## src/rtl/axi_stream_packet_source.sv

```systemverilog
// axi_stream_packet_source
//   Packet-aware AXI4-Stream master. Beats enter on a simple valid/ready push
//   port, are buffered in a circular FIFO of 2**depth_log2 entries and leave
//   as an AXI4-Stream. With PACKET_MODE=1 the stream is held back until a
//   whole packet (TLAST) is buffered, except when a packet is too long to fit,
//   in which case it streams out cut-through once the buffer fills.
//
// Ports
//   clk, resetn          clock, asynchronous active-low reset
//   in_valid/in_ready    push handshake
//   in_data/keep/last/user  pushed beat
//   tvalid/tready        AXI4-Stream handshake
//   tdata/tkeep/tstrb/tlast/tuser  AXI4-Stream payload (tstrb mirrors tkeep)
//   level                beats currently buffered (0..DEPTH)
//   pkt_count            TLAST handshakes, 16-bit wrapping
module axi_stream_packet_source #(
  parameter int   byte_width  = 4,
  parameter int   user_width  = 1,
  parameter int   depth_log2  = 3,
  parameter logic PACKET_MODE = 1'b0
) (
  input  logic                    clk,
  input  logic                    resetn,
  input  logic                    in_valid,
  output logic                    in_ready,
  input  logic [8*byte_width-1:0] in_data,
  input  logic [byte_width-1:0]   in_keep,
  input  logic                    in_last,
  input  logic [user_width-1:0]   in_user,
  output logic                    tvalid,
  input  logic                    tready,
  output logic [8*byte_width-1:0] tdata,
  output logic [byte_width-1:0]   tkeep,
  output logic [byte_width-1:0]   tstrb,
  output logic                    tlast,
  output logic [user_width-1:0]   tuser,
  output logic [depth_log2:0]     level,
  output logic [15:0]             pkt_count
);

  localparam int DW      = 8 * byte_width;
  localparam int EW      = DW + byte_width + 1 + user_width;
  localparam int DEPTH_I = 1 << depth_log2;
  localparam logic [depth_log2:0]   DEPTH   = DEPTH_I[depth_log2:0];
  localparam logic [depth_log2:0]   LVL_ONE = 1;
  localparam logic [depth_log2-1:0] PTR_ONE = 1;
  localparam logic [15:0]           CNT_ONE = 16'd1;

  // Storage carries no reset: contents are only observable through the read
  // pointer while level != 0, and level is forced to 0 by reset.
  logic [EW-1:0] mem [DEPTH_I];

  logic [depth_log2-1:0] wr_ptr, rd_ptr;
  logic [depth_log2:0]   complete;   // whole packets (TLAST beats) buffered
  logic                  mid_packet; // a packet has started leaving but not ended
  logic                  full, push, pop;
  logic                  last_in, last_out;

  assign full     = (level == DEPTH);
  // resetn gates in_ready directly so it drops the instant reset asserts.
  // A full buffer refuses pushes even when a pop is happening this cycle;
  // this keeps in_ready free of any path from tready.
  assign in_ready = resetn & ~full;
  assign push     = in_valid & in_ready;
  assign pop      = tvalid & tready;
  assign last_in  = push & in_last;
  assign last_out = pop & tlast;

  // Outputs come straight from the head entry, so they cannot change until
  // rd_ptr advances on a handshake.
  assign {tdata, tkeep, tlast, tuser} = mem[rd_ptr];
  assign tstrb = tkeep;

  // Every term of tvalid only shrinks on a pop, so TVALID cannot retract
  // without a handshake. The full term lets an oversize packet escape; once
  // it has started, mid_packet keeps it flowing until its TLAST.
  generate
    if (PACKET_MODE) begin : g_store_fwd
      assign tvalid = (level != '0) && ((complete != '0) || full || mid_packet);
    end else begin : g_cut_through
      assign tvalid = (level != '0);
    end
  endgenerate

  always_ff @(posedge clk) begin
    if (push) mem[wr_ptr] <= {in_data, in_keep, in_last, in_user};
  end

  // Pointers wrap naturally because DEPTH is a power of two.
  always_ff @(posedge clk or negedge resetn) begin
    if (!resetn) begin
      wr_ptr <= '0;
      rd_ptr <= '0;
    end else begin
      if (push) wr_ptr <= wr_ptr + PTR_ONE;
      if (pop)  rd_ptr <= rd_ptr + PTR_ONE;
    end
  end

  always_ff @(posedge clk or negedge resetn) begin
    if (!resetn) begin
      level <= '0;
    end else begin
      case ({push, pop})
        2'b10:   level <= level + LVL_ONE;
        2'b01:   level <= level - LVL_ONE;
        default: level <= level;
      endcase
    end
  end

  always_ff @(posedge clk or negedge resetn) begin
    if (!resetn) begin
      complete <= '0;
    end else begin
      case ({last_in, last_out})
        2'b10:   complete <= complete + LVL_ONE;
        2'b01:   complete <= complete - LVL_ONE;
        default: complete <= complete;
      endcase
    end
  end

  always_ff @(posedge clk or negedge resetn) begin
    if (!resetn) begin
      mid_packet <= 1'b0;
      pkt_count  <= '0;
    end else begin
      if (pop)      mid_packet <= ~tlast;
      if (last_out) pkt_count  <= pkt_count + CNT_ONE;
    end
  end

endmodule
```

## config.mk

```make
export PLATFORM = asap7
export DESIGN_NAME = axi_stream_packet_source
export DESIGN_NICKNAME = d
export VERILOG_FILES = /design/src/rtl/axi_stream_packet_source.sv
export SDC_FILE = /design/constraint.sdc
export NUM_CORES = 1
export LEC_CHECK = 0
export BUFFER_PORTS_ARGS = -buffer_cell BUFx2_ASAP7_75t_R
export CORE_MARGIN = 1.2
export CORE_UTILIZATION = 50
export CORNER = WC
export DETAILED_ROUTE_END_ITERATION = 8
export PLACE_DENSITY = 0.7
export SETUP_SLACK_MARGIN = 20.0
export SLEW_MARGIN = 20
export SYNTH_ARGS = -nofsm -noshare
export SYNTH_HDL_FRONTEND = slang
export SYNTH_SLANG_ARGS = --single-unit
```

## constraint.sdc

```tcl
# times in ps, capacitances in fF
create_clock -name clk -period 960 [get_ports clk]
set_clock_uncertainty 10 [all_clocks]
set_input_delay 288 -clock clk [delete_from_list [all_inputs] [get_ports clk]]
set_output_delay 288 -clock clk [all_outputs]
set_load 1 [all_outputs]
```

Word level (Yosys, flattened, before mapping)
Memories as Yosys holds them, arrays and structs flattened.
Index checks and enable logic that the tools add are counted.
{"block": "word_totals", "register_bits": 26, "input_bits": 42, "memories": 1, "output_inout_bits": 64, "word_cells": 23, "ramBits": 304}
{"memory": "mem", "depth": 8, "word_bits": 38, "rd": 1, "rd_ports_with_merged_regs": 0, "wr": 1, "line_no": "51", "rtl": "logic [EW-1:0] mem [DEPTH_I];"}
{"block": "classes", "n_eq_ne": 3, "n_mux": 3, "bitwise": 5, "n_addsub": 5, "reduce_logical": 2}
{"operator": "16-bit by 1-bit adder with 16-bit output, second input constant", "n": 1}
{"operator": "4-bit one-hot mux with 2 select lines", "n": 1}
{"operator": "3-bit by 1-bit adder with 3-bit output, second input constant", "n": 2}
{"operator": "4-bit by 1-bit adder with 4-bit output, second input constant", "n": 1}
{"operator": "1-bit AND", "n": 4}
{"operator": "4-bit == test, second input constant", "n": 1}
{"operator": "4-bit nonzero test", "n": 1}
{"operator": "4-bit by 1-bit subtractor with 4-bit output, second input constant", "n": 1}
{"operator": "2-bit by 1-bit == test with 1-bit output, second input constant", "n": 1}
{"operator": "2-bit == test, second input constant", "n": 1}
{"operator": "1-bit two-way mux", "n": 2}
{"operator": "2-bit nonzero test", "n": 1}
{"operator": "1-bit NOT", "n": 1}

Logic depth before layout (Yosys ltp)
Gate-level depths: netlist of the first run.
{"block": "depth", "depth_word": 6, "depth_mapped": 9, "mapped_depth_nobuf": 7}

Worst setup path after synthesis of the first run
OpenSTA, ideal clock, no wires.
{"block": "synth_path", "path_kind": "register to output", "startpoint": "reg rd_ptr[0]", "endpoint": "out tstrb[0]", "stages_incl_launch_ff": 8, "required_time_ps": 662.0, "path_buffers": 4, "arrival_time_ps": 404.7, "path_slack_ps": 257.3, "path_cell_list": "DFFASRHQNx1 BUFx2 BUFx2 BUFx2 OA211x2 OR3x1 OA21x2 BUFx2"}
{"block": "synth_via", "elab_chain_len": 1}
{"item": "start: declaration", "line_no": "53", "rtl": "logic [depth_log2-1:0] wr_ptr, rd_ptr;"}
{"item": "start signal: assignment", "line_no": "96", "rtl": "if (pop) rd_ptr <= rd_ptr + PTR_ONE;"}
{"item": "memory read 8 x 38 bit"}
{"item": "end: declaration", "line_no": "34", "rtl": "output logic [byte_width-1:0] tstrb,"}
No other way between the ends.

Worst setup path after layout of the first run
{"block": "layout_path", "startpoint": "reg rd_ptr[1]", "endpoint": "out tdata[16]"}
{"block": "layout_via", "elab_chain_len": 1}
{"item": "memory read 8 x 38 bit"}
{"item": "end: declaration", "line_no": "32", "rtl": "output logic [8*byte_width-1:0] tdata,"}
No other way between the ends.

==> summary.txt, run 1 <==
Run status
  – Outcome: finished, final reports clean

Synthesis
  – Post-synth top area cell: DFFHQNx1
  – Synth Register Bits: 330
  – Synth cell count leaders: AO21x1, NOR2x1, DFFHQNx1, INVx1, NAND2x1
  – Ys Warns: 1
  – Synth top area cells: DFFHQNx1, AO21x1, NOR2x1
  – Synth Instances: between 1,500 and 2,000
  – Top-count cell post-synth: AO21x1
  – Top_reg_cell synth: DFFHQNx1
  – Syn avg cell area: between 0.1 and 0.15 um^2
  – Top cell type's share of synthesized area: 40.5%
  – Mapped Area: around 220 um^2
  – Count of unique library cells instantiated by Yosys: 32
  – Seq/Total Area, Yosys: a little under half
  – Share of async-settable or async-resettable flops after synthesis: about 8%

Floorplanning
  – Core box area: approximately 430 um^2
  – # IOs: roughly 110
  – Die ar.: roughly 540 um^2
  – Initial Util: 51.2%
  – DIE HEIGHT: between 20 and 25 um
  – Cell Rows: 76
  – Die X: approximately 23 um

Drt
  – M4 wire len: roughly 320 um
  – Via density: about 7.2
  – Post-DRT Antenna Nets: 0
  – M2 WL: 1770 um
  – Avg WL per Cell: 2.14 um
  – DR pass1 iterations: 3
  – Via count: roughly 14,000
  – Drt drc: 0
  – WL M3: ~2000 um
  – Final WL: 4180 um
  – DRT iter0 DRCs: approximately 240

Pwr
  – Power per cell area: 7840 mW/mm^2
  – LEAKAGE: 2450 nW
  – VDD IR-drop max: between 2000 and 3000 uV
  – Final Total Pwr: 0.00185 W

GRT
  – First-pass GRT wire length: 6620 um
  – Vias in the first global route: 13,200
  – Gr ovfl total: 0
  – Largest net degree at the start of global routing: 112
  – Gr usage total: 9.33%

STA
  – Tmin final: roughly 920 ps
  – Final Worst Setup Slack: 42.1 ps
  – RSZ-0062 raised after global routing: false
  – Slew Limit Fails: 0
  – Fmax: around 1.1 GHz
  – Final setup fails: 0
  – Total negative slack: 0 ps
  – Final Hold Violating Endpoints: 0
  – Relative max-transition margin: a little under a quarter
  – Slew at the pin closest to its max-slew limit: between 200 and 250 ps
  – Final period utilization: between 90% and 100%

Critical path
  – Crit end category: primary output
  – Top delay family on crit path: compound AO/OA/AOI/OAI gates
  – WP data required: 662 ps
  – Crit Path Category: flip-flop to primary output
  – CP arrival: roughly 620 ps
  – Crit path largest cell delay: between 100 and 150 ps
  – Critical Path, Cell by Cell: BUFx6f, BUFx12f, OA211x2, OR3x1, OA21x2, BUFx2
  – Slowest CP cell: OA211x2
  – Worst-path fanout max: around 110
  – Critical Path Start Type: flip-flop
  – Buf/Inv on CP: 3

Clock tree
  – H-tree levels: 2
  – Clk root buf: BUFx4
  – Clk pin slew, worst setup/hold paths: 22 ps
  – TritonCTS buffer count: between 40 and 50
  – Clock buffer depth: 3
  – Clock Sinks: 330
  – CTS tree: built
  – Worst-Skew Late Latency: approximately 150 ps

Place
  – Placer Congestion: approximately 0.54
  – Cell Count Post-Placement: 1,881
  – Detailed Place HPWL: between 2000 and 2500 um
  – Post-DP Area: ~220 um^2
  – Setup WS pre-CTS: ~120 ps
  – PortBufs: 105

Run
  – MaxCap Viol Count: 0

Final layout
  – Proportion of layout cells with a drive suffix above 1: 23.5%
  – Area Overhead vs Synth: 7.84%
  – Nets: 1,823
  – Final non-filler cell total: 1,958
  – Final instance area: about 240 um^2
  – Antenna cells: 0

Worst hold path
  – HP Class: flip-flop to flip-flop
==> sequential cells by signal, indices dropped and copies added, names as in the netlist <==
register,cells
pkt_count,16
wr_ptr,3
mem,304
rd_ptr,3
level,4
==> path summary, 6_finish.rpt <==
kind,start,to,slack (ps),cells past startpoint
setup / recovery,rd_ptr[1],tdata[16],42,6
max in group asynchronous,resetn,level[0],696,2
hold reg to reg,pkt_count[15],pkt_count[15],93,2
min in group asynchronous,resetn,pkt_count[5],195,2
hold / removal,pkt_count[15],pkt_count[15],93,2
setup reg to reg,level[2],mem[7][13],375,7
==> worst register-to-register path, stage by stage, from the launching register on <==
cell,delay (ps)
DFFASRHQNx1,115
AND3x1,49
AO21x1,55
OR3x2,78
NOR2x2,80
BUFx3,111
NOR2x1,37
AO21x1,38
==> cell families (layout without fill, tap and decap cells) <==
group                    after synthesis  after routing  share of synthesized area (%)
AND/OR/NAND/NOR                      544            544                           22.0
AO/OA/AOI/OAI                        536            536                           23.7
flip-flops                           330            330                           45.0
buffers and inverters                268            345                           7.40
XOR/XNOR                              24             24                           1.79
adder cells (fa/ha/maj)                1              1                         0.0933
other                                  1             26                         0.0200
==> report_power, final <==
group          switching, W  total, W  internal, W
registers          0.000127  0.000760     0.000632
clock network      0.000110  0.000251     0.000141
logic              0.000361  0.000840     0.000477
total              0.000598   0.00185      0.00125
==> timing repair <==
| item | in CTS | in global routing |
|---|---|---|
| setup endpoints to repair | 42 | 33 |
| setup buffers | 2 | 0 |
| pin swaps | 0 | 3 |
| gates cloned | 1 | 0 |
| hold buffers | 0 | 0 |
| gates resized for setup | 9 | 6 |
==> placed cells by master (no fill, tap or decap), types with 3 or more instances in the layout <==
cell type,instances
OAI21x1,37
BUFx8,39
BUFx6f,8
NAND2x1,119
BUFx12f,3
DFFASRHQNx1,26
INVx2,3
DFFHQNx1,304
XNOR2x1,4
BUFx5,3
OA211x2,111
XNOR2x2,19
OR4x1,8
AND4x1,7
BUFx2,124
OR3x1,44
AND3x1,3
BUFx4f,11
OR5x1,4
OA21x2,39
AO21x1,346
BUFx4,5
NOR2x1,310
OR2x2,40
TIEHIx1,26
BUFx3,3
AND2x2,5
INVx1,138
==> cell type report <==
cell class | instances | area [um^2]
fillers | 2221 | 192
multi-input cells | 1105 | 104
inverters | 141 | 6.28
repair inverters | 1 | 0.0875
repair buffers | 133 | 11.8
flip-flops and latches | 330 | 98.5
clock buffers | 67 | 9.48
clock inverters | 3 | 0.190
well taps | 152 | 4.43
tie cells | 26 | 1.14
==> layer usage <==
layer	GRT usage [%]	up-vias	part of all wire, %
M7	0	-	0
M1	-	5726	-
M4	2.57	122	7.6
M3	18.5	604	47
M2	22.4	7689	42
M5	2.01	0	2.9
M6	0	0	0
==> through the flow <==
stage / hold WS (ps) / util, %
4_1_cts: 94.2 / 54.9
6_report: 93.1 / 55.2
3_3_place_gp: 90.0 / 52.5
5_1_grt: 97.4 / 55.2
3_5_place_dp: 93.9 / 52.5
2_1_floorplan: 90.3 / -
Note: power is estimated with default switching activity, not from simulation.
==> run 2, diff against run 1 <==
- ABC_AREA: not set -> 1
- CORE_UTILIZATION: 50 -> 40
- GPL_ROUTABILITY_DRIVEN: not set -> 0
- PLACE_DENSITY: 0.7 -> not set
==> run 2 against run 1 <==
  * Worst setup slack worse by 13 ps
  * Sequential power is 6.4% lower
  * Routed wire length rose by 44%
  * Global-route usage up 0.17 points
  * Register-to-register slack got worse by 130 ps
  * Via count is 28% higher
  * Synthesized area is 11% higher
  * Clock-buffer cell count down 36
  * Die area rose by 35%
  * Critical path type unchanged
==> summary.txt, run 2 <==
Final layout
  – Final non-filler cell total: between 2,000 and 2,500
  – Most frequent cells in the layout: AO21x1, OR3x1, NAND2x1
  – Biggest register: mem
  – Area Overhead vs Synth: 5.55%
  – Regs by FF count: mem: 304 flops, pkt_count: 16 flops, level: 4 flops
  – Proportion of layout cells with a drive suffix above 1: 16.8%
  – Nets: just over 2,000
  – Most common cell after layout, fill and taps aside: AO21x1
  – Max FFs per register: between 300 and 400
  – Antenna cells: 0

Critical path
  – R2r setup slk: about 240 ps
  – Critical Path Start Type: flip-flop
  – Worst r2r path cells: 9
  – Crit Path Category: flip-flop to primary output
  – Crit path largest cell delay: 122 ps
  – Critical Path, Cell by Cell: BUFx10, BUFx12f, OR3x1, OA211x2, AOI22x1, BUFx2
  – R2r startpoint: wr_ptr[2]
  – FF-to-FF End: mem[3][5]
  – WP data required: roughly 660 ps
  – CP arrival: between 600 and 700 ps
  – Crit end category: primary output
  – Slowest CP cell: DFFASRHQNx1
  – Worst-path fanout max: 94

Synthesis
  – Count of unique library cells instantiated by Yosys: 29
  – Syn avg cell area: between 0.1 and 0.15 um^2
  – Ys Warns: 1
  – Synth Instances: roughly 2,000
  – Share of async-settable or async-resettable flops after synthesis: approximately 7.9%
  – Seq/Total Area, Yosys: 40.5%
  – Synth cell count leaders: AO21x1, OR3x1, NAND2x1, DFFHQNx1, BUFx2
  – Synth Register Bits: 330
  – Top cell type's share of synthesized area: ~36%
  – Post-synth top area cell: DFFHQNx1
  – Synth top area cells: DFFHQNx1, AO21x1, OR3x1
  – Mapped Area: about 240 um^2
  – Top_reg_cell synth: DFFHQNx1
  – Top-count cell post-synth: AO21x1

Drt
  – Via density: ~8.4
  – Post-DRT Antenna Nets: 0
  – WL M3: 3010 um
  – Drt drc: 0
  – Via count: between 15,000 and 20,000
  – Final WL: ~6000 um
  – Avg WL per Cell: approximately 2.8 um
  – DR pass1 iterations: 4
  – M4 wire len: 523 um
  – Highest metal used: M5
  – M2 WL: between 2000 and 2500 um
  – DRT iter0 DRCs: ~430

Floorplanning
  – Die ar.: between 700 and 800 um^2
  – DIE HEIGHT: between 20 and 30 um
  – Cell Rows: 90
  – # IOs: 106
  – Die X: 27.1 um
  – Core box area: 598 um^2
  – Initial Util: ~41%

STA
  – Relative max-transition margin: between 20 and 30%
  – Fmax: 1.07 GHz
  – Final setup fails: 0
  – RSZ-0062 raised after global routing: true
  – Tmin final: roughly 930 ps
  – Slew at the pin closest to its max-slew limit: 239 ps
  – Final period utilization: approximately 97%
  – Slew Limit Fails: 0
  – Final Hold Violating Endpoints: 0
  – Total negative slack: 0 ps

Place
  – PortBufs: approximately 110
  – Cell Count Post-Placement: about 2,100
  – Detailed Place HPWL: 3250 um

Clock tree
  – H-tree levels: 1
  – TritonCTS buffer count: 21
  – Clock buffer depth: 3
  – Worst-Skew Late Latency: 132 ps
  – Clock Sinks: 330
  – Clk pin slew, worst setup/hold paths: 23 ps
  – Hold Buf Count CTS: 0
  – CTS tree: built
  – Clk root buf: BUFx8

Run
  – MaxCap Viol Count: 0

Pwr
  – Logic pwr share: around 50%
  – VDD IR-drop max: ~2300 uV
  – Clock network power share: 13.0%
  – Psw: approximately 0.00071 W
  – LEAKAGE: around 2700 nW
  – Internal cell power: 0.00120 W
  – Power per cell area: 7440 mW/mm^2
  – Register share of total power: 37.2%
  – Sw frac: 37.1%

GRT
  – Gr usage total: 9.50%
  – Vias in the first global route: approximately 16,000
  – Largest net degree at the start of global routing: around 100
  – Gr ovfl total: 0
  – First-pass GRT wire length: approximately 9100 um

Worst hold path
  – Worst Hold Path EP: mem[5][21]
  – HP Class: flip-flop to flip-flop
  – Worst Min Path Start: mem[5][21]
  – Hold Path Depth: 2

Run status
  – Outcome: finished, final reports clean
[run 2: cell types whose count changed after synthesis, moves of 18 or more]
cell     before  now
OR3x1        44  354
NOR2x1      310   19
NAND2x1     119  327
AO21x1      346  457
BUFx2       111  177
INVx1       140   74
OA211x2     111   49
OR2x2        40    0
AOI22x1       0   31
XOR2x2        1   23
OAI21x1      37   17
XNOR2x2      19    1
[run 2: critical path, delay by kind of cell, from the launching register on]
family                 cells  cell delay [ps]
buffers and inverters      3              184
DFF                        1              122
AOI/OAI and AO/OA          2               90
and+or+nand+nor            1               43
[run 2: how the worst max path moves through the flow]
stage / slack (ps) / start / to
after floorplan: 243 / rd_ptr[0] / tstrb[1]
after global placement: 116 / rd_ptr[0] / tkeep[1]
final: 29 / rd_ptr[0] / tkeep[3]
after CTS: 20 / rd_ptr[0] / tdata[31]
after detailed placement: 119 / rd_ptr[0] / tkeep[1]
after global routing: 17 / rd_ptr[0] / tstrb[1]
[run 2: logic make-up after synthesis]
family	after synthesis	share of synthesized area [%]
DFF	330	40.5
xor gates and xnor gates	24	1.58
and+or+nand+nor	724	26.4
buffers and inverters	268	7.42
adders and majority gates	1	0.0838
other	1	0.0180
AOI/OAI and AO/OA	613	24.1
[run 2: power by group through the flow]
stage | clock (W) | sequential [W] | combinational (W)
global placement | 0 | 0.000721 | 0.000930
CTS | 0.000252 | 0.000713 | 0.000940
floorplan | 0 | 0.000707 | 0.000802
detailed placement | 0 | 0.000724 | 0.000934
global route | 0.000261 | 0.000721 | 0.00100
finish | 0.000249 | 0.000711 | 0.000953
[run 2: per-stage QoR]
stage	cell area (um^2)	power, W	hold slack (ps)	util, %	setup WS, ps
final	257	0.00191	84.1	43.0	29.0
after global routing	257	0.00198	87.3	43.0	17.0
after CTS	255	0.00190	84.2	42.6	20.5
after detailed placement	247	0.00166	83.2	41.2	119
after global placement	247	0.00165	83.2	41.2	116
after floorplan	245	0.00151	81.1	-	243
[run 2: timing repair]
item / in CTS / in global routing
endpoints found under the setup margin: 25 / 34
gates cloned: 0 / 2
resized for setup: 4 / 11
setup buffers: 0 / 3
[run 2: final cells by class]
cell class,instances,area (um^2)
clock inverters,5,0.510
repair buffers,153,13.2
tie cells,26,1.14
well taps,180,5.25
fillers,2924,341
flip-flops and latches,330,98.5
clock buffers,31,7.70
repair inverters,1,0.0583
multi-input cells,1362,127
inverters,77,3.82
[run 2: routing by layer]
| metal | global-route usage [%] | vias to the layer above |
|---|---|---|
| M3 | 20.1 | 1072 |
| M1 | - | 6689 |
| M4 | 1.45 | 111 |
| M6 | 0 | 0 |
| M2 | 23.1 | 10200 |
| M7 | 0 | - |
| M5 | 1.21 | 0 |
